This run uses the IHP SG13G2 PDK with a modified .lib file. The gates' delay, capacitance and power values were changed, so the results differ from those of the original IHP SG13G2. The other PDK files (.lef, .gds, wire RC) are unchanged.

### config.mk
export PLATFORM = ihp-sg13g2
export DESIGN_NAME = ex_mem_stage
export DESIGN_NICKNAME = d
export VERILOG_FILES = /design/src/rtl/ex_mem_stage.sv
export SDC_FILE = /design/constraint.sdc
export NUM_CORES = 1
export LEC_CHECK = 0
export ABC_CLOCK_PERIOD_IN_PS = 3920
export BUFFER_PORTS_ARGS = -buffer_cell sg13g2_buf_2
export CORE_MARGIN = 22
export CORE_UTILIZATION = 48
export CTS_CLUSTER_SIZE = 4
export DETAILED_ROUTE_END_ITERATION = 10
export LIB_FILES = /design/modified/sg13g2_stdcell_typ_1p20V_25C.lib
export PLACE_DENSITY = 0.78
export SLEW_MARGIN = 5
export SYNTH_ARGS = -nofsm -noshare
export SYNTH_HDL_FRONTEND = slang
export SYNTH_SLANG_ARGS = --single-unit
### constraint.sdc
create_clock -name clk -period 3.92 [get_ports clk]
set_input_delay 0.196 -clock clk [delete_from_list [all_inputs] [get_ports clk]]
set_output_delay 0.196 -clock clk [all_outputs]
set_load 0.05 [all_outputs]
### src/rtl/ex_mem_stage.sv
// EX/MEM pipeline register with a 2-entry skid buffer and branch resolution.
// Optional perf counters (stall_cnt, taken_cnt) enabled by EX_MEM_PERF_EN.
module ex_mem_stage #(
  parameter int DATA_W = 32,
  parameter int REG_W  = 5
) (
  input  logic              clk,
  input  logic              reset,
  input  logic              in_valid,
  output logic              in_ready,
  input  logic [DATA_W-1:0] address,
  input  logic              zero,
  input  logic [DATA_W-1:0] resultOut,
  input  logic [DATA_W-1:0] pcout,
  input  logic              branch,
  input  logic [DATA_W-1:0] rt_data,
  input  logic              mem_read,
  input  logic              mem_write,
  input  logic              reg_write,
  input  logic              mem_to_reg,
  input  logic [REG_W-1:0]  write_reg,
  output logic              out_valid,
  input  logic              out_ready,
  output logic [DATA_W-1:0] m_result,
  output logic [DATA_W-1:0] m_store_data,
  output logic [DATA_W-1:0] m_pc,
  output logic              m_mem_read,
  output logic              m_mem_write,
  output logic              m_reg_write,
  output logic              m_mem_to_reg,
  output logic [REG_W-1:0]  m_write_reg,
  output logic              pc_src,
  output logic [DATA_W-1:0] branch_target,
  output logic              flush
`ifdef EX_MEM_PERF_EN
  ,
  output logic [31:0]       stall_cnt,
  output logic [31:0]       taken_cnt
`endif
);

  typedef struct packed {
    logic [DATA_W-1:0] res;
    logic [DATA_W-1:0] sd;
    logic [DATA_W-1:0] pc;
    logic              mr;
    logic              mw;
    logic              rw;
    logic              m2r;
    logic [REG_W-1:0]  wr;
  } beat_t;

  typedef enum logic [1:0] {
    EMPTY,
    ONE,
    FULL
  } state_t;

  state_t            state;
  state_t            state_n;
  beat_t             main_q;
  beat_t             skid_q;
  beat_t             beat_in;
  logic              ready_q;
  logic              pc_src_q;
  logic [DATA_W-1:0] target_q;
  logic              accept;
  logic              drain;
  logic              taken;
  logic              load_main;
  logic              load_skid;
  logic              skid_to_main;

  // Branches never write memory or registers in MEM.
  always_comb begin
    beat_in     = '0;
    beat_in.res = resultOut;
    beat_in.sd  = rt_data;
    beat_in.pc  = pcout;
    beat_in.mr  = mem_read & ~branch;
    beat_in.mw  = mem_write & ~branch;
    beat_in.rw  = reg_write & ~branch;
    beat_in.m2r = mem_to_reg;
    beat_in.wr  = write_reg;
  end

  assign out_valid = (state != EMPTY);
  assign accept    = in_valid & ready_q & ~pc_src_q;
  assign drain     = out_valid & out_ready;
  assign taken     = accept & branch & zero;

  always_comb begin
    state_n      = state;
    load_main    = 1'b0;
    load_skid    = 1'b0;
    skid_to_main = 1'b0;
    unique case (state)
      EMPTY: begin
        if (accept) begin
          state_n   = ONE;
          load_main = 1'b1;
        end
      end
      ONE: begin
        if (accept && !drain) begin
          state_n   = FULL;
          load_skid = 1'b1;
        end else if (accept && drain) begin
          load_main = 1'b1;
        end else if (drain) begin
          state_n = EMPTY;
        end
      end
      FULL: begin
        if (drain) begin
          state_n      = ONE;
          skid_to_main = 1'b1;
        end
      end
      default: state_n = EMPTY;
    endcase
  end

  always_ff @(posedge clk or posedge reset) begin
    if (reset) begin
      state    <= EMPTY;
      ready_q  <= 1'b0;
      main_q   <= '0;
      skid_q   <= '0;
      pc_src_q <= 1'b0;
      target_q <= '0;
    end else begin
      state    <= state_n;
      ready_q  <= (state_n != FULL);
      pc_src_q <= taken;
      target_q <= taken ? address : '0;
      if (load_main)
        main_q <= beat_in;
      else if (skid_to_main)
        main_q <= skid_q;
      if (load_skid)
        skid_q <= beat_in;
    end
  end

  assign in_ready      = ready_q;
  assign m_result      = main_q.res;
  assign m_store_data  = main_q.sd;
  assign m_pc          = main_q.pc;
  assign m_mem_read    = main_q.mr;
  assign m_mem_write   = main_q.mw;
  assign m_reg_write   = main_q.rw;
  assign m_mem_to_reg  = main_q.m2r;
  assign m_write_reg   = main_q.wr;
  assign pc_src        = pc_src_q;
  assign flush         = pc_src_q;
  assign branch_target = target_q;

`ifdef EX_MEM_PERF_EN
  always_ff @(posedge clk or posedge reset) begin
    if (reset) begin
      stall_cnt <= '0;
      taken_cnt <= '0;
    end else begin
      if (out_valid && !out_ready)
        stall_cnt <= stall_cnt + 32'd1;
      if (pc_src_q)
        taken_cnt <= taken_cnt + 32'd1;
    end
  end
`endif

endmodule

### ihp-sg13g2_excerpts/config.mk
# From ihp-sg13g2/config.mk (excerpt)
# The design's config.mk overrides what is set with ?=.
export DONT_USE_CELLS += \
sg13g2_lgcp_1 \
sg13g2_sighold \
sg13g2_slgcp_1 \
sg13g2_dfrbp_2
export IO_PLACER_V ?= Metal2
export IO_PLACER_H ?= Metal3
export MIN_ROUTING_LAYER    ?= Metal2
export MAX_ROUTING_LAYER    ?= Metal5
### ihp-sg13g2_excerpts/tech.lef
# From ihp-sg13g2/lef/sg13g2_tech.lef (excerpt)
LAYER Metal2
  TYPE ROUTING ;
  DIRECTION VERTICAL ;
  PITCH 0.48 ;
  WIDTH 0.20 ;
END Metal2
LAYER Metal3
  TYPE ROUTING ;
  DIRECTION HORIZONTAL ;
  PITCH 0.42 ;
  WIDTH 0.20 ;
END Metal3
LAYER Metal4
  TYPE ROUTING ;
  DIRECTION VERTICAL ;
  PITCH 0.48 ;
  WIDTH 0.20 ;
END Metal4
LAYER Metal5
  TYPE ROUTING ;
  DIRECTION HORIZONTAL ;
  PITCH 0.42 ;
  WIDTH 0.20 ;
END Metal5
# From ihp-sg13g2/lef/sg13g2_stdcell.lef (excerpt)
SITE CoreSite
  CLASS CORE ;
  SIZE 0.48 BY 3.78 ;
END CoreSite
### ihp-sg13g2_excerpts/setRC.tcl
# From ihp-sg13g2/setRC.tcl (excerpt)
# Resistance in kohm and capacitance in pF, per um of wire. Final timing uses extracted values instead.
set_layer_rc -layer Metal2 -resistance 2.53519E-03 -capacitance 1.69121E-04
set_layer_rc -layer Metal3 -resistance 1.54329E-03 -capacitance 1.82832E-04
set_layer_rc -layer Metal4 -resistance 6.31424E-04 -capacitance 1.66454E-04
set_layer_rc -layer Metal5 -resistance 6.84051E-04 -capacitance 8.57431E-05
set_wire_rc -signal -resistance 2.07259E-03 -capacitance 1.73072E-04
set_wire_rc -clock -resistance 2.48603E-03 -capacitance 1.44812E-04
### ihp-sg13g2_excerpts/modified/cells.lib
/* modified .lib: these are not the original PDK's values */
/* An excerpt, not the whole library; the values are the modified ones that the flow read. Cells:
   for some kinds of gate, the type with the most instances after synthesis (run 1). Some cells of
   the worst setup path after synthesis (run 1) are included. Some of that path's arcs have their
   delay table, with only the index points near the path's slews and loads. Of an arc's conditions,
   only those that set its delay on the path are kept. The other tables are samples, cut to their
   first index points. Other cells, attributes and tables are omitted. */
/* /design/modified/sg13g2_stdcell_typ_1p20V_25C.lib (modified) */
library (sg13g2_stdcell_typ_1p20V_25C) {
  delay_model : table_lookup;
  capacitive_load_unit (1,pf);
  leakage_power_unit : "1pW";
  time_unit : "1ns";
  voltage_unit : "1V";
  nom_voltage : 1.2;
  power_lut_template (POWER_7x7ds1) {
    variable_1 : input_transition_time;
    variable_2 : total_output_net_capacitance;
  }
  lu_table_template (TIMING_DELAY_7x7ds1) {
    variable_1 : input_net_transition;
    variable_2 : total_output_net_capacitance;
  }
  power_lut_template (passive_POWER_7x1ds1) {
    variable_1 : input_transition_time;
  }
  cell (sg13g2_a21o_1) {
    area : 12.7008;
    cell_leakage_power : 106.058;
    pin (X) {
      direction : "output";
      function : "((A1*A2)+B1)";
      max_capacitance : 0.3;
      timing () {
        related_pin : "A1";
        timing_sense : positive_unate;
        timing_type : combinational;
        cell_rise (TIMING_DELAY_7x7ds1) {
          index_1 ("0.0186, 0.0966");
          index_2 ("0.001, 0.0234, 0.039");
          values ( \
            "0.0662303, 0.124197, 0.160288", \
            "0.0956473, 0.153716, 0.18979" \
          );
        }
      }
    }
    pin (A1) {
      direction : "input";
      capacitance : 0.00307087;
      rise_capacitance : 0.00306228;
      fall_capacitance : 0.00307946;
    }
    pin (A2) {
      direction : "input";
      capacitance : 0.00317229;
      rise_capacitance : 0.00322207;
      fall_capacitance : 0.00312251;
    }
    pin (B1) {
      direction : "input";
      capacitance : 0.00297374;
      rise_capacitance : 0.00304643;
      fall_capacitance : 0.00290106;
    }
  }
  cell (sg13g2_and2_1) {
    area : 9.072;
    cell_leakage_power : 90.8226;
    pin (X) {
      direction : "output";
      function : "(A*B)";
      max_capacitance : 0.3;
      timing () {
        related_pin : "A";
        timing_sense : positive_unate;
        timing_type : combinational;
        cell_rise (TIMING_DELAY_7x7ds1) {
          index_1 ("0.0186, 0.0966");
          index_2 ("0.001, 0.0234");
          values ( \
            "0.0590048, 0.120223", \
            "0.0876536, 0.149738" \
          );
        }
      }
      internal_power () {
        related_pin : "B";
        rise_power (POWER_7x7ds1) {
          index_1 ("0.0186, 0.0966, 0.174");
          index_2 ("0.001, 0.0234, 0.039");
          values ( \
            "0.00397314, 0.00417777, 0.00417897", \
            "0.00384779, 0.00403098, 0.00407995", \
            "0.00382496, 0.00397766, 0.00399533" \
          );
        }
      }
    }
    pin (A) {
      direction : "input";
      capacitance : 0.00244086;
      rise_capacitance : 0.0024426;
      fall_capacitance : 0.00243911;
    }
    pin (B) {
      direction : "input";
      capacitance : 0.00243468;
      rise_capacitance : 0.00248592;
      fall_capacitance : 0.00238343;
    }
  }
  cell (sg13g2_buf_4) {
    area : 14.5152;
    cell_leakage_power : 232.774;
    pin (X) {
      direction : "output";
      function : "A";
      max_capacitance : 1.2;
      timing () {
        related_pin : "A";
        timing_sense : positive_unate;
        timing_type : combinational;
        cell_fall (TIMING_DELAY_7x7ds1) {
          index_1 ("0.0186, 0.0966, 0.174");
          index_2 ("0.001, 0.0936");
          values ( \
            "0.0724357, 0.146909", \
            "0.11582, 0.191464", \
            "0.144449, 0.222512" \
          );
        }
      }
    }
    pin (A) {
      direction : "input";
      capacitance : 0.00314683;
      rise_capacitance : 0.00328032;
      fall_capacitance : 0.00301334;
    }
  }
  cell (sg13g2_buf_8) {
    area : 23.5872;
    pin (X) {
      direction : "output";
      function : "A";
      max_capacitance : 2.4;
      timing () {
        related_pin : "A";
        timing_sense : positive_unate;
        timing_type : combinational;
        cell_rise (TIMING_DELAY_7x7ds1) {
          index_1 ("0.0186, 0.0966, 0.174");
          index_2 ("0.001, 0.1872");
          values ( \
            "0.0648097, 0.149305", \
            "0.108667, 0.194526", \
            "0.1372, 0.225337" \
          );
        }
      }
    }
    pin (A) {
      direction : "input";
      capacitance : 0.00728091;
      rise_capacitance : 0.00740252;
      fall_capacitance : 0.00715931;
    }
  }
  cell (sg13g2_dfrbpq_1) {
    area : 48.9888;
    cell_leakage_power : 556.462;
    pin (Q) {
      direction : "output";
      function : "IQ";
      max_capacitance : 0.3;
      timing () {
        related_pin : "CLK";
        timing_sense : non_unate;
        timing_type : rising_edge;
        cell_rise (TIMING_DELAY_7x7ds1) {
          index_1 ("0.0186, 0.0966, 0.174");
          index_2 ("0.039, 0.0648, 0.108");
          values ( \
            "0.254277, 0.323272, 0.438033", \
            "0.291009, 0.35966, 0.474496", \
            "0.315524, 0.384165, 0.498966" \
          );
        }
      }
    }
    pin (CLK) {
      direction : "input";
      capacitance : 0.00227114;
      rise_capacitance : 0.00243487;
      fall_capacitance : 0.00208012;
      internal_power () {
        rise_power (passive_POWER_7x1ds1) {
          index_1 ("0.0186, 0.0966, 0.174");
          values ( \
            "0.00695948, 0.00671611, 0.00673275" \
          );
        }
      }
    }
    pin (D) {
      direction : "input";
      capacitance : 0.00116409;
      rise_capacitance : 0.00115581;
      fall_capacitance : 0.00117237;
    }
    pin (RESET_B) {
      direction : "input";
      capacitance : 0.00417106;
      rise_capacitance : 0.0041792;
      fall_capacitance : 0.00416427;
    }
    ff (IQ,IQN) {
      clear : "RESET_B'";
      clocked_on : "CLK";
      next_state : "D";
    }
  }
  cell (sg13g2_inv_1) {
    area : 5.4432;
    cell_leakage_power : 59.853;
    pin (Y) {
      direction : "output";
      function : "!(A)";
      max_capacitance : 0.3;
      timing () {
        related_pin : "A";
        timing_sense : negative_unate;
        timing_type : combinational;
        cell_rise (TIMING_DELAY_7x7ds1) {
          index_1 ("0.0186, 0.0966");
          index_2 ("0.001, 0.0234, 0.039");
          values ( \
            "0.020976, 0.0865948, 0.1307", \
            "0.0406301, 0.129927, 0.175789" \
          );
        }
      }
    }
    pin (A) {
      direction : "input";
      capacitance : 0.00209324;
      rise_capacitance : 0.00213102;
      fall_capacitance : 0.00205547;
    }
  }
  cell (sg13g2_mux2_1) {
    area : 18.144;
    cell_leakage_power : 234.022;
    pin (X) {
      direction : "output";
      function : "(!S*A0)+(S*A1)";
      max_capacitance : 0.3;
      timing () {
        related_pin : "S";
        timing_sense : negative_unate;
        timing_type : combinational;
        when : "(A0 * !A1)";
        cell_fall (TIMING_DELAY_7x7ds1) {
          index_1 ("0.0186, 0.0966");
          index_2 ("0.001, 0.0234, 0.039");
          values ( \
            "0.110886, 0.163747, 0.192649", \
            "0.137594, 0.190398, 0.219397" \
          );
        }
      }
      internal_power () {
        related_pin : "S";
        rise_power (POWER_7x7ds1) {
          index_1 ("0.0186, 0.0966, 0.174");
          index_2 ("0.001, 0.0234, 0.039");
          values ( \
            "0.00644451, 0.00671473, 0.00673426", \
            "0.00637966, 0.00663618, 0.00667764", \
            "0.0063575, 0.00656376, 0.00660749" \
          );
        }
      }
    }
    pin (A0) {
      direction : "input";
      capacitance : 0.00311422;
      rise_capacitance : 0.00316177;
      fall_capacitance : 0.00306665;
    }
    pin (A1) {
      direction : "input";
      capacitance : 0.00323076;
      rise_capacitance : 0.00327813;
      fall_capacitance : 0.0031834;
    }
    pin (S) {
      direction : "input";
      capacitance : 0.00565635;
      rise_capacitance : 0.00570818;
      fall_capacitance : 0.00560451;
    }
  }
  cell (sg13g2_nand2_1) {
    area : 7.2576;
    cell_leakage_power : 82.8705;
    pin (Y) {
      direction : "output";
      function : "!(A*B)";
      max_capacitance : 0.3;
    }
    pin (A) {
      direction : "input";
      capacitance : 0.00277049;
      rise_capacitance : 0.00281053;
      fall_capacitance : 0.00273045;
    }
    pin (B) {
      direction : "input";
      capacitance : 0.002859;
      rise_capacitance : 0.00297219;
      fall_capacitance : 0.00274579;
    }
  }
  cell (sg13g2_nand3b_1) {
    area : 12.7008;
    pin (Y) {
      direction : "output";
      function : "!(!A_N*B*C)";
      max_capacitance : 0.3;
      timing () {
        related_pin : "B";
        timing_sense : negative_unate;
        timing_type : combinational;
        cell_fall (TIMING_DELAY_7x7ds1) {
          index_1 ("0.174, 0.3294");
          index_2 ("0.001, 0.0234");
          values ( \
            "0.0872342, 0.228766", \
            "0.107945, 0.276541" \
          );
        }
      }
    }
    pin (A_N) {
      direction : "input";
      capacitance : 0.00213366;
      rise_capacitance : 0.00216242;
      fall_capacitance : 0.00210489;
    }
    pin (B) {
      direction : "input";
      capacitance : 0.00285417;
      rise_capacitance : 0.00295564;
      fall_capacitance : 0.00275268;
    }
    pin (C) {
      direction : "input";
      capacitance : 0.00287025;
      rise_capacitance : 0.0029867;
      fall_capacitance : 0.00275379;
    }
  }
  cell (sg13g2_nor2_2) {
    area : 10.8864;
    cell_leakage_power : 169.178;
    pin (Y) {
      direction : "output";
      function : "!(A+B)";
      max_capacitance : 0.3;
    }
    pin (A) {
      direction : "input";
      capacitance : 0.00562922;
      rise_capacitance : 0.00558487;
      fall_capacitance : 0.00567357;
    }
    pin (B) {
      direction : "input";
      capacitance : 0.00543619;
      rise_capacitance : 0.00557859;
      fall_capacitance : 0.00529378;
    }
  }
  cell (sg13g2_nor3_2) {
    area : 16.3296;
    pin (Y) {
      direction : "output";
      function : "!(A+B+C)";
      max_capacitance : 0.6;
      timing () {
        related_pin : "B";
        timing_sense : negative_unate;
        timing_type : combinational;
        cell_rise (TIMING_DELAY_7x7ds1) {
          index_1 ("0.0186, 0.0966");
          index_2 ("0.001, 0.0468");
          values ( \
            "0.0821658, 0.342132", \
            "0.113339, 0.37908" \
          );
        }
      }
    }
    pin (A) {
      direction : "input";
      capacitance : 0.0055869;
      rise_capacitance : 0.00552309;
      fall_capacitance : 0.00565071;
    }
    pin (B) {
      direction : "input";
      capacitance : 0.00557925;
      rise_capacitance : 0.00557765;
      fall_capacitance : 0.00558084;
    }
    pin (C) {
      direction : "input";
      capacitance : 0.00540469;
      rise_capacitance : 0.00557086;
      fall_capacitance : 0.00523852;
    }
  }
  cell (sg13g2_o21ai_1) {
    area : 9.072;
    cell_leakage_power : 78.5168;
    pin (Y) {
      direction : "output";
      function : "!((A1+A2)*B1)";
      max_capacitance : 0.3;
      timing () {
        related_pin : "A1";
        timing_sense : negative_unate;
        timing_type : combinational;
        cell_rise (TIMING_DELAY_7x7ds1) {
          index_1 ("0.0186, 0.0966");
          index_2 ("0.001, 0.0234, 0.039");
          values ( \
            "0.0655047, 0.219154, 0.324364", \
            "0.0934413, 0.250911, 0.356399" \
          );
        }
      }
    }
    pin (A1) {
      direction : "input";
      capacitance : 0.00256238;
      rise_capacitance : 0.00263278;
      fall_capacitance : 0.00249198;
    }
    pin (A2) {
      direction : "input";
      capacitance : 0.00253886;
      rise_capacitance : 0.00268093;
      fall_capacitance : 0.00239678;
    }
    pin (B1) {
      direction : "input";
      capacitance : 0.00243932;
      rise_capacitance : 0.00250771;
      fall_capacitance : 0.00237093;
    }
  }
  cell (sg13g2_or2_1) {
    area : 9.072;
    cell_leakage_power : 65.4901;
    pin (X) {
      direction : "output";
      function : "(A+B)";
      max_capacitance : 0.3;
      timing () {
        related_pin : "A";
        timing_sense : positive_unate;
        timing_type : combinational;
        cell_rise (TIMING_DELAY_7x7ds1) {
          index_1 ("0.0186, 0.0966");
          index_2 ("0.001, 0.0234");
          values ( \
            "0.0535484, 0.116224", \
            "0.0888539, 0.152027" \
          );
        }
      }
    }
    pin (A) {
      direction : "input";
      capacitance : 0.001975;
      rise_capacitance : 0.00196744;
      fall_capacitance : 0.00198255;
    }
    pin (B) {
      direction : "input";
      capacitance : 0.0018377;
      rise_capacitance : 0.00187917;
      fall_capacitance : 0.00179622;
    }
  }
}
The following results are with the modified .lib, not the original.
* Word level (Yosys, flattened, before mapping)
Index checks and enable logic that the tools add are counted.
W data, S select, Z words.
** Cells by class
- Reduce and logical (&&, ||, !) cells :: 6
- Equality and inequality tests :: 3
- Bitwise gates (word level) :: 10
- Multiplexer cells :: 17
** Operator list (number)
- $mux W105 :: 2
- $mux W32 :: 1
- $mux W2 :: 5
- $and A1 B1 Y1 :: 8
- $mux W1 :: 7
- $pmux W2 S3 :: 1
- $reduce_bool A2 Y1 :: 2
- $eq A2 B1 Y1 const B :: 1
- $eq A2 B2 Y1 const B :: 1
- $logic_and A1 B1 Y1 :: 2
- $logic_not A2 Y1 :: 1
- $ne A2 B2 Y1 const B :: 1
- $not A1 Y1 :: 2
- $pmux W1 S2 :: 1
- $logic_not A1 Y1 :: 1
** Word-level totals
- Bits in registers :: 246
- Input bits :: 143
- Output and inout bits :: 141
- Logic and storage cells :: 56

* Depth between registers and ports, before layout
Gate-level depths: netlist (run 1).
- Word-level depth :: 7
- Mapped depth :: 7
- Depth with buffers taken out :: 4

* Worst setup path before layout (run 1)
No wires, ideal clock.
- Path type :: register to register
- Start :: register ready_q, in the netlist in_ready
- End :: register skid_q[0] (netlist name)
- Library setup time :: 114 ps
- Path slack :: 2720 ps
- Stages on the path, launching flop included :: 8
- Clock period less this slack :: 1200 ps
- Arrival :: 1085 ps
- Path through :: dfrbpq_1 -> nand3b_1 -> buf_4 -> nor3_2 -> buf_8 -> buf_16 -> buf_16 -> mux2_1
** On the way
- Word-level cells in the longest chain between the ends :: 5
** Ends and longest elaborated chain
- start, declared :: RTL line 64 : logic ready_q;
- start signal, assigned :: RTL line 134 : ready_q <= (state_n != FULL);
- $and A1 B1 Y1 (2 in a row) :: RTL line 88 : assign accept = in_valid & ready_q & ~pc_src_q;
- $logic_and A1 B1 Y1 :: RTL line 105 : if (accept && !drain) begin
- $mux W1 :: RTL line 105
- $mux W1 :: RTL line 97 : unique case (state)
- end signal, assigned :: RTL line 142 : skid_q <= beat_in;
- end, declared :: RTL line 62 : beat_t skid_q;
Every way passes these cells.
A chain may end at the register's enable or synchronous reset.

* Worst setup path in the final report (run 1)
- Start :: register pc_src_q, in the netlist flush
- End :: register skid_q[45] (netlist name)
** On the way
- Word-level cells in the longest chain between the ends :: 5
** Ends and longest elaborated chain
- start, declared :: RTL line 65 : logic pc_src_q;
- start signal, assigned :: RTL line 135 : pc_src_q <= taken;
- $not A1 Y1 :: RTL line 88
- $and A1 B1 Y1 :: RTL line 88
- $logic_and A1 B1 Y1 :: RTL line 105
- $mux W1 :: RTL line 105
- $mux W1 :: RTL line 97
Every way passes these cells.

* The excerpt's cells in the synthesized netlist (run 1)
** Cells by type
- mux2_1 :: number 310, area 5624.6 um2
- dfrbpq_1 :: number 246, area 12051.2 um2
- and2_1 :: number 33, area 299.4 um2
- buf_4 :: number 19, area 275.8 um2
- buf_8 :: number 8, area 188.7 um2
- o21ai_1 :: number 7, area 63.5 um2
- nand2_1 :: number 7, area 50.8 um2
- inv_1 :: number 3, area 16.3 um2
- nand3b_1 :: number 2, area 25.4 um2
- nor2_2 :: number 2, area 21.8 um2
- or2_1 :: number 2, area 18.1 um2
- nor3_2 :: number 1, area 16.3 um2
- a21o_1 :: number 1, area 12.7 um2
- types not in the excerpt (8) :: number 25, area 448.1 um2
- total :: number 666, area 19112.9 um2

* Cell delays on the worst setup path before layout (run 1)
No wires, ideal clock.
** Start of the path
- Path type :: register to register
- Launch clock arrival :: 0.0000 ns
** Arcs
- dfrbpq_1 :: arc CLK -> Q, edge in and out rise -> rise, slew at the input 0.0000 ns, fanout 3, output load 0.0554 pF, arc delay 0.2895 ns
- nand3b_1 :: arc B -> Y, edge in and out rise -> fall, slew at the input 0.2222 ns, fanout 1, output load 0.0030 pF, arc delay 0.1071 ns
- buf_4 :: arc A -> X, edge in and out fall -> fall, slew at the input 0.0686 ns, fanout 4, output load 0.0188 pF, arc delay 0.1148 ns
- nor3_2 :: arc B -> Y, edge in and out fall -> rise, slew at the input 0.0359 ns, fanout 1, output load 0.0074 pF, arc delay 0.1256 ns
- buf_8 :: arc A -> X, edge in and out rise -> rise, slew at the input 0.1159 ns, fanout 5, output load 0.0444 pF, arc delay 0.1359 ns
- buf_16 :: arc A -> X, edge in and out rise -> rise, slew at the input 0.0456 ns, fanout 10, output load 0.0996 pF, arc delay 0.1028 ns
- buf_16 :: arc A -> X, edge in and out rise -> rise, slew at the input 0.0458 ns, fanout 10, output load 0.0571 pF, arc delay 0.0931 ns
- mux2_1 :: arc S -> X, edge in and out rise -> fall, slew at the input 0.0339 ns, fanout 1, output load 0.0012 pF, arc delay 0.1165 ns
** End of the path
- Arrival :: 1.0854 ns
- Required time :: 3.8056 ns
- Path slack :: 2.7202 ns

The following results are with the modified .lib, not the original.
==> metrics.cfg, run 1 <==
[run_status]
status = finished, violations left
violations = fanout limit

[place]
place.gp.congestion = 0.584
post-dp-hpwl_um = 29800
portBuffers = 283

[finish]
diodes = 0
fin_util_pct = 70.3
area.growth.synth_to_final_pct = 43.9
largest-register = skid_q
drive_gt1_share_pct = 30.3
largest_reg_flops = 105
fin_nets = 1368

[worst_setup_path]
cp-start-kind = register
cp_data_arrival_time_ns = 2.36
reg2reg_depth = 7
path_max_fanout = 8
endpoint_kind = register
r2r_slack_ns = 1.87
worstSetupPathType = reg -> reg
r2r_start = flush
timing.rr.end = skid_q[45]
required_ns = 4.23

[routing]
drc_errors = 0
route.metal3.wl_um = 19300
vias = 7231
drt-total-wl_um = 44200
via_per_inst = 5.90
metal4_length_um = 1220
firstDrtPassIters = 4
drt-metal2-wl_um = 23600
final_antenna_net_count = 0
drt-initial-drc-count = 348
wl_per_cell_um = 36.0

[clocking]
htreeDepth = 4
cts_resized = 0
cts.reportedPaths.clkPinSlew_ns = 0.02
cts_tree = done
cts_sinks = 246
cts-root-buf = buf_8
hold_buffers = 139
cts_made_buffers = 79
postCtsSetupRepairBufs = 0
ctsLongestPathBuffers = 3
clock_latency_ns = 0.43

[logic_synthesis]
syn_area_per_cell_um2 = 28.7
ys_ff_latch = 246
synthMuxAreaShare_pct = 29.4
synth_compound_area_share_pct = 0.455
synth_cells = 666
synthSimpleGateAreaFrac_pct = 2.61
synth_area_um2 = 19100
synth.distinct_cells = 21
synth_xor_area_share_pct = 0
ys_seq_area_share_pct = 63.1
synth_fp_nets = 809
synth_comb_area_leader = multiplexers
ys.warnings.count = 1

[global_route]
grt_pass1_wl_um = 65300
grt_pass1_vias = 8130
antenna_found_initial = 0
grt_usage_pct = 9.83
grt_max_degree = 17
grt-ovfl-total = 0

[sta]
fin_skew_ns = 0.00775
hold_viol_final = 0
setup_viol = 0
relSlewSlack_pct = 86.3
worstMarginPinSlew_ns = 0.344
period_needed_ns = 2.05
fmax_ghz = 0.488
rsz0062_at_grt = no
slew_violations = 0
setup_tns_ns = 0
drv_fanout = 1
period_share_pct = 52.3

[die]
chipWidth_um = 244
num_io_pins = 284
tap-cell-count = 0
fp.dieH_um = 244
row_count = 52
core_area_um2 = 39200
dieArea_um2 = 59300
initial_core_util_pct = 48.8

[power_and_ir_drop]
leakage_nw = 998
ir_drop_mv = 3.76
power_density_nw_per_um2 = 305

[hold_path]
hp-class = in -> reg
whs_endpoint = state[0]
hp-start = out_ready
min_path_cells = 3

[run]
max-cap-violations = 0

[Yosys cell counts]
cell        n  area [µm²]
nand2_1     7        50.8
nand3_1     1        9.07
buf_16      6         272
buf_4      19         276
nor3_2      1        16.3
buf_2      10        90.7
o21ai_1     7        63.5
a22oi_1     1        10.8
nand2b_1    4        36.3
or2_1       2        18.1
dfrbpq_1  246       12100
nand3b_1    2        25.4
and2_1     33         299
nor2b_1     1        9.07
a21o_1      1        12.7
buf_1       1        7.26
or3_1       1        12.7
inv_1       3        16.3
buf_8       8         189
nor2_2      2        21.8
mux2_1    310        5620
[area by class of cell]
| cell class | count | area, µm² |
|---|---|---|
| sequential | 246 | 12100 |
| multi-input combinational | 373 | 6210 |
| fill | 1470 | 11600 |
| clock buffer | 81 | 3650 |
| inverter | 3 | 16.3 |
| clock inverter | 1 | 7.26 |
| timing repair buffer | 522 | 5570 |
[report_power, final]
group	internal [mW]	switching, mW
Sequential	3.08	0.433
Combinational	0.879	1.63
Clock	1.45	0.907
Total	5.42	2.97
[stage by stage]
step | worst slack [ns] | cells | cell area, µm² | hold WS, ns | total power, mW
3_3_place_gp | 1.88 | 1005 | 21600 | 0.254 | 5.86
3_5_place_dp | 1.80 | 1005 | 21600 | 0.259 | 5.93
4_1_cts | 1.83 | 1226 | 27500 | 0.00875 | 8.37
2_1_floorplan | 0.0608 | 666 | 19100 | 0.245 | 5.31
6_report | 1.87 | 1226 | 27500 | 0.0313 | 8.39
5_1_grt | 1.70 | 1226 | 27500 | 0.0167 | 8.79
[cells in the final DEF, fill, tap and decap left out, drive strengths merged]
cell type	instances
a22oi	1
nand3	1
a21o	1
inv	4
and2	33
nor2	2
nand3b	2
dlygate4sd3	139
o21ai	7
or3	1
or2	2
nand2	7
mux2	310
nor3	1
nor2b	1
buf	464
nand2b	4
dfrbpq	246
[layer usage]
layer	share of wire, %	GRT usage (%)
Metal5	0	0
Metal4	2.8	0.313
Metal3	44	15.1
Metal2	53	25.1
[worst max-delay path, stage by stage, from the launching register on]
cell and delay (ns):
dfrbpq_1 0.19, nand3b_1 0.20, nor3_2 0.33, buf_2 0.28, buf_2 0.20, buf_1 0.29, buf_1 0.26, mux2_1 0.17
[worst max path at each step]
stage | slack, ns | start | end
2_1_floorplan | 0.06 | reset | branch_target[0]
3_3_place_gp | 1.88 | in_valid | skid_q[43]
3_5_place_dp | 1.80 | in_valid | skid_q[45]
4_1_cts | 1.83 | flush | skid_q[45]
5_1_grt | 1.70 | flush | skid_q[45]
6_report | 1.87 | flush | skid_q[45]
[cell families after synthesis]
family / after synthesis
muxes: 310
AOI/OAI and AO/OA: 9
DFF: 246
buffers and inverters: 47
and+or+nand+nor: 54
No activity file was read; power rests on OpenSTA's default activity.
==> run 2, diff against run 1 <==
ABC_CLOCK_PERIOD_IN_PS = 1900   (was 3920)
CORE_UTILIZATION = 53   (was 48)
PLACE_DENSITY = 0.81   (was 0.78)
clock period = 1.9 ns   (was 3.92 ns; I/O delays follow)
The following results are with the modified .lib, not the original.
==> run 2 against run 1 <==
Against the previous run:
- the flow still finishes with violations (fanout limit)
- via count is 4.1% higher
- core utilization is 7.3 points higher
- worst setup slack worse by 1.6 ns
- combinational power is 110% higher
- critical endpoint is now branch_target[3]
- cell area is 1.0% higher
- routed wire length is 4.1% higher
- highest routed layer is now Metal5
- power is 110% higher
==> metrics.cfg, run 2 (same netlist as run 1, synthesis figures left out) <==
[worst_setup_path]
critPathCapture = branch_target[3]  ; was skid_q[45]
timing.rr.end = skid_q[52]  ; was skid_q[45]
r2r_start = flush  ; unchanged
r2r_slack_ns = 0.26  ; was 1.87 ns
cp_common_cell = buf_1
path_max_fanout = 8  ; unchanged
reg2reg_depth = 5  ; was 7
cp_data_arrival_time_ns = 1.98  ; was 2.36 ns
worstPathCellList = dlygate4sd3_1, buf_2, nand2_1, dlygate4sd3_1, nor2_2, buf_1, buf_1, buf_1, and2_1  ; was nand3b_1, nor3_2, buf_2, buf_2, buf_1, buf_1, mux2_1
critPathLaunch = zero  ; was flush
endpoint_kind = register  ; unchanged
required_ns = 2.21  ; was 4.23 ns
cp-start-kind = primary input  ; was register
critical_path.slowest_cell = dlygate4sd3_1  ; was nor3_2
worstSetupPathType = in -> reg  ; was reg -> reg
critPathMaxStageDelay_ns = 0.47  ; was 0.33 ns

[die]
row_count = 50  ; was 52
core_area_um2 = 35800  ; was 39200 µm²
dieArea_um2 = 54700  ; was 59300 µm²
num_io_pins = 284  ; unchanged
tap-cell-count = 0  ; unchanged
chipWidth_um = 234  ; was 244 µm
initial_core_util_pct = 53.3  ; was 48.8%
fp.dieH_um = 234  ; was 244 µm

[sta]
period_needed_ns = 1.67
setup_viol = 0  ; unchanged
rsz0062_at_grt = no  ; unchanged
hold_viol_final = 0  ; unchanged
slew_violations = 0  ; unchanged
fmax_ghz = 0.600
fin_skew_ns = 0.00739  ; was 0.00775 ns
setup_tns_ns = 0  ; unchanged
drv_fanout = 1  ; unchanged
worstMarginPinSlew_ns = 0.429  ; was 0.344 ns
relSlewSlack_pct = 82.9  ; was 86.3%
period_share_pct = 87.7

[clocking]
cts_tree = done  ; unchanged
cts_resized = 0  ; unchanged
cts_sinks = 246  ; unchanged
hold_buffers = 146  ; was 139
cts-root-buf = buf_8  ; unchanged
clock_latency_ns = 0.43  ; about the same
ctsLongestPathBuffers = 3  ; unchanged
htreeDepth = 4  ; unchanged
cts.reportedPaths.clkPinSlew_ns = 0.02  ; about the same
cts_made_buffers = 79  ; unchanged
postCtsSetupRepairBufs = 0  ; unchanged

[power_and_ir_drop]
seqPwrFrac_pct = 41.8  ; was 41.9%
p_clk_share_pct = 28.0  ; was 28.1%
comb_power_share_pct = 30.2  ; was 30.0%
ir_drop_mv = 9.17  ; was 3.76 mV
leakage_nw = 793  ; was 998 nW
power.internal_mw = 11.2  ; was 5.42 mW
power_density_nw_per_um2 = 628  ; was 305 nW/µm²
p_switching_mw = 6.26  ; was 2.97 mW
swShare_pct = 35.9  ; was 35.4%
finalPower_mw = 17.5  ; was 8.39 mW

[routing]
vias = 7531  ; was 7231
firstDrtPassIters = 4  ; unchanged
via_per_inst = 6.03  ; was 5.90
drt-initial-drc-count = 428  ; was 348
drc_errors = 0  ; unchanged
drt-total-wl_um = 46000  ; was 44200 µm
final_antenna_net_count = 0  ; unchanged
wl_per_cell_um = 36.9  ; was 36.0 µm

[global_route]
grt-ovfl-total = 0  ; unchanged
grtUsagemetal2_pct = 29.4  ; was 25.1%
grt_pass1_vias = 8253  ; was 8130
grt_usage_pct = 11.0  ; was 9.83%
grtUsagemetal3_pct = 15.9  ; was 15.1%
antenna_found_initial = 0  ; unchanged
grt_max_degree = 17  ; unchanged
gr-max-usage-layer = Metal2  ; unchanged
grt_pass1_wl_um = 67400  ; was 65300 µm
metal4_usage_pct = 0.257  ; was 0.313%

[finish]
largest_reg_flops = 105  ; unchanged
area.growth.synth_to_final_pct = 45.4  ; was 43.9%
final_cell_mix = buf_2 (312), mux2_1 (310), dfrbpq_1 (246), dlygate4sd3_1 (146), buf_1 (86)  ; was mux2_1 (310), buf_2 (287), dfrbpq_1 (246), dlygate4sd3_1 (139), buf_1 (96)
final_common_cell = buf_2  ; was mux2_1
finalNonFillerCells = 1248  ; was 1226
fin_area_um2 = 27800  ; was 27500 µm²
diodes = 0  ; unchanged
multi_input_area_um2 = 6210  ; unchanged
fin_util_pct = 77.5  ; was 70.3%
seq_area_um2 = 12100  ; unchanged
largest-register = skid_q  ; unchanged
fillers = 1108  ; was 1470
fin_nets = 1390  ; was 1368
drive_gt1_share_pct = 31.9  ; was 30.3%

[hold_path]
hp-class = in -> async  ; was in -> reg

[place]
portBuffers = 283  ; unchanged
dp.cells = 1020  ; was 1005
place_area_um2 = 21700  ; was 21600 µm²
place.gp.congestion = 0.585  ; was 0.584
post-dp-hpwl_um = 28900  ; was 29800 µm

[run_status]
status = finished, violations left  ; unchanged
violations = fanout limit  ; unchanged

[run]
max-cap-violations = 0  ; unchanged

## run 2: cell count changes in the layout (fill, tap and decap cells not counted), sizes merged
cell,change
dlygate4sd3,+7
buf,+15
## run 2: metal layers
| metal | routed length, µm | part of all wire (%) |
|---|---|---|
| Metal2 | 26500 | 58 |
| Metal3 | 18500 | 40 |
| Metal4 | 1040 | 2.3 |
| Metal5 | 6 | 0.013 |
## run 2: layout make-up
type / instances / share of cell area [%]
Inverter: 3 / 0.0784
Clock inverter: 1 / 0.0261
Clock buffer: 81 / 13.1
Multi-Input combinational cell: 373 / 22.4
Timing Repair Buffer: 544 / 21.0
Sequential cell: 246 / 43.4
## run 2: power groups by stage
stage          Combinational, mW  Sequential (mW)  Clock (mW)
2_1_floorplan               2.07             8.83           0
3_3_place_gp                4.91             7.21           0
3_5_place_dp                5.01             7.24           0
4_1_cts                     5.17             7.24        4.89
5_1_grt                     5.59             7.47        5.15
6_report                    5.28             7.29        4.89
## run 2: worst max-delay path, delay by kind of cell
family        cells  cell delay (ns)
simple gates      3             0.28
buf+inv           6             1.61
## run 2: how the worst min path moves through the flow
stage / startpoint / end / slack, ns / cells past startpoint
detailed placement: address[17] / branch_target[17] / 0.25 / 2
finish: reset / skid_q[51] / 0.11 / 3
CTS: reset / skid_q[51] / 0.07 / 3
global route: reset / skid_q[51] / 0.10 / 3
global placement: address[31] / branch_target[31] / 0.25 / 2
floorplan: address[0] / branch_target[0] / 0.17 / 1
## run 2: per-stage QoR
| step | hold slack [ns] | worst slack [ns] |
|---|---|---|
| after floorplan | 0.173 | 0.700 |
| after global placement | 0.246 | 0.251 |
| after detailed placement | 0.246 | 0.229 |
| after CTS | 0.0745 | 0.211 |
| after global routing | 0.103 | 0.0500 |
| final | 0.108 | 0.234 |
==> run 3, diff against run 2 <==
CORE_UTILIZATION = 50   (was 53)
PLACE_DENSITY = 0.77   (was 0.81)
The following results are with the modified .lib, not the original.
==> run 3 against run 2 <==
Against the previous run:
- the flow still finishes with violations (fanout limit)
- sequential share of layout area rose by 0.11 points
- core utilization decreased by 3.9 points
- cell area is 0.25% lower
- first-iteration DRC count fell by 13%
- critical path depth down 3
- highest routed layer is now Metal4
==> metrics.cfg, run 3 (same netlist as run 1, synthesis figures left out) <==
[run_status]
status = finished, violations left  ; unchanged
violations = fanout limit  ; unchanged

[clocking]
hold_buffers = 145  ; was 146
cts-root-buf = buf_8  ; unchanged
ctsLongestPathBuffers = 3  ; unchanged
cts_resized = 0  ; unchanged
cts_sinks = 246  ; unchanged
postCtsSetupRepairBufs = 0  ; unchanged
cts.reportedPaths.clkPinSlew_ns = 0.02  ; about the same
clock_latency_ns = 0.44  ; was 0.43 ns
cts_tree = done  ; unchanged
htreeDepth = 4  ; unchanged
cts_made_buffers = 79  ; unchanged

[worst_setup_path]
required_ns = 2.22  ; was 2.21 ns
worstPathCellList = nand3b_1, nor3_2, buf_1, buf_2, buf_1, mux2_1  ; was dlygate4sd3_1, buf_2, nand2_1, dlygate4sd3_1, nor2_2, buf_1, buf_1, buf_1, and2_1
critical_path.slowest_cell = buf_1  ; was dlygate4sd3_1
worst-path-buf-inv = 3  ; was 6
endpoint_kind = register  ; unchanged
cp-start-kind = register  ; was primary input
worstSetupPathType = reg -> reg  ; was in -> reg
cp_common_cell = buf_1  ; unchanged
critPathLaunch = flush  ; was zero
r2r_start = flush  ; unchanged
path_max_fanout = 7  ; was 8
critPathMaxStageDelay_ns = 0.26  ; was 0.47 ns
crit_family = buffers and inverters  ; unchanged
cp_data_arrival_time_ns = 1.81  ; was 1.98 ns

[die]
core_area_um2 = 37700  ; was 35800 µm²
chipWidth_um = 240  ; was 234 µm
fp.dieH_um = 240  ; was 234 µm
tap-cell-count = 0  ; unchanged
num_io_pins = 284  ; unchanged
row_count = 51  ; was 50
dieArea_um2 = 57400  ; was 54700 µm²
initial_core_util_pct = 50.7  ; was 53.3%

[routing]
drt-initial-drc-count = 372  ; was 428
firstDrtPassIters = 4  ; unchanged
wl_per_cell_um = 37.0  ; was 36.9 µm
final_antenna_net_count = 0  ; unchanged
drt-total-wl_um = 45900  ; was 46000 µm
via_per_inst = 6.00  ; was 6.03
vias = 7455  ; was 7531
drc_errors = 0  ; unchanged

[place]
post-dp-hpwl_um = 29400  ; was 28900 µm
dp_slack_ns = 0.397  ; was 0.229 ns
portBuffers = 283  ; unchanged
place.gp.congestion = 0.606  ; was 0.585

[global_route]
grt_max_degree = 17  ; unchanged
grt_pass1_wl_um = 68200  ; was 67400 µm
grt_pass1_vias = 8393  ; was 8253
antenna_found_initial = 0  ; unchanged
grt-ovfl-total = 0  ; unchanged
grt_usage_pct = 10.5  ; was 11.0%

[sta]
hold_viol_final = 0  ; unchanged
fin_skew_ns = 0.0204  ; was 0.00739 ns
period_needed_ns = 1.49  ; was 1.67 ns
period_share_pct = 78.5  ; was 87.7%
worstMarginPinSlew_ns = 0.328  ; was 0.429 ns
drv_fanout = 1  ; unchanged
relSlewSlack_pct = 86.9  ; was 82.9%
fin_ws_ns = 0.408  ; was 0.234 ns
slew_violations = 0  ; unchanged
setup_viol = 0  ; unchanged
fmax_ghz = 0.670  ; was 0.600 GHz
rsz0062_at_grt = no  ; unchanged
setup_tns_ns = 0  ; unchanged

[finish]
multi_input_area_um2 = 6210  ; unchanged
area.growth.synth_to_final_pct = 45.0  ; was 45.4%
fillers = 1257  ; was 1108
seq_area_um2 = 12100  ; unchanged
final_common_cell = mux2_1  ; was buf_2
final_cell_mix = mux2_1 (310), buf_2 (303), dfrbpq_1 (246), dlygate4sd3_1 (145), buf_1 (90)  ; was buf_2 (312), mux2_1 (310), dfrbpq_1 (246), dlygate4sd3_1 (146), buf_1 (86)
largest_reg_flops = 105  ; unchanged
diodes = 0  ; unchanged
fin_nets = 1384  ; was 1390
largest-register = skid_q  ; unchanged
drive_gt1_share_pct = 31.3  ; was 31.9%

[power_and_ir_drop]
swShare_pct = 35.8  ; was 35.9%
power_density_nw_per_um2 = 629  ; was 628 nW/µm²
leakage_nw = 914  ; was 793 nW
seqPwrFrac_pct = 41.7  ; was 41.8%
p_clk_share_pct = 28.3  ; was 28.0%
comb_power_share_pct = 30.1  ; was 30.2%
ir_drop_mv = 8.07  ; was 9.17 mV
power.internal_mw = 11.2  ; about the same
p_switching_mw = 6.24  ; was 6.26 mW

[run]
max-cap-violations = 0  ; unchanged

[hold_path]
hp-class = in -> async  ; unchanged

[run 3: worst register-to-register path: stages, from the launching register on]
cell and delay [ns]:
dfrbpq_1 0.20, nand3b_1 0.23, nor3_2 0.17, buf_1 0.19, buf_2 0.17, buf_1 0.26
mux2_1 0.18
[run 3: power by group through the flow]
stage	clock (mW)	sequential, mW	combinational [mW]
after floorplan	0	8.83	2.07
after global placement	0	7.20	4.92
after detailed placement	0	7.21	5.01
after CTS	4.92	7.21	5.17
after global routing	5.18	7.45	5.57
final	4.92	7.26	5.24
[run 3: per-stage QoR]
step / cells / power [mW] / hold WS [ns] / util (%) / area (µm²)
global placement: 1015 / 12.1 / 0.245 / 57.6 / 21700
detailed placement: 1015 / 12.2 / 0.246 / 57.6 / 21700
global route: 1242 / 18.2 / 0.0785 / 73.6 / 27700
floorplan: 666 / 10.9 / 0.173 / - / 19100
finish: 1242 / 17.4 / 0.108 / 73.6 / 27700
CTS: 1242 / 17.3 / 0.110 / 73.6 / 27700
[run 3: final timing paths]
kind,to,slack (ns),cells past startpoint
worst max-delay path,skid_q[46],0.41,6
worst min-delay path,m_pc[29],0.11,3
worst max register to register,skid_q[46],0.41,6
worst min register to register,skid_q[7],0.28,2
max in group asynchronous,branch_target[17],1.11,5
min in group clk,branch_target[28],0.26,3
[run 3: metal layers]
metal	share of wire [%]	wire [µm]	GRT usage [%]	vias up
Metal5	0	0	0	-
Metal3	41	19000	15.6	118
Metal4	2.3	1040	0.357	0
Metal2	56	25900	27.5	3623
Metal1	-	-	-	3714
[run 3: layout make-up]
type                       count  area share [%]
clock buffer                  81            13.2
clock inverter                 1          0.0262
inverter                       3          0.0786
multi-input combinational    373            22.4
sequential                   246            43.5
timing repair buffer         538            20.8
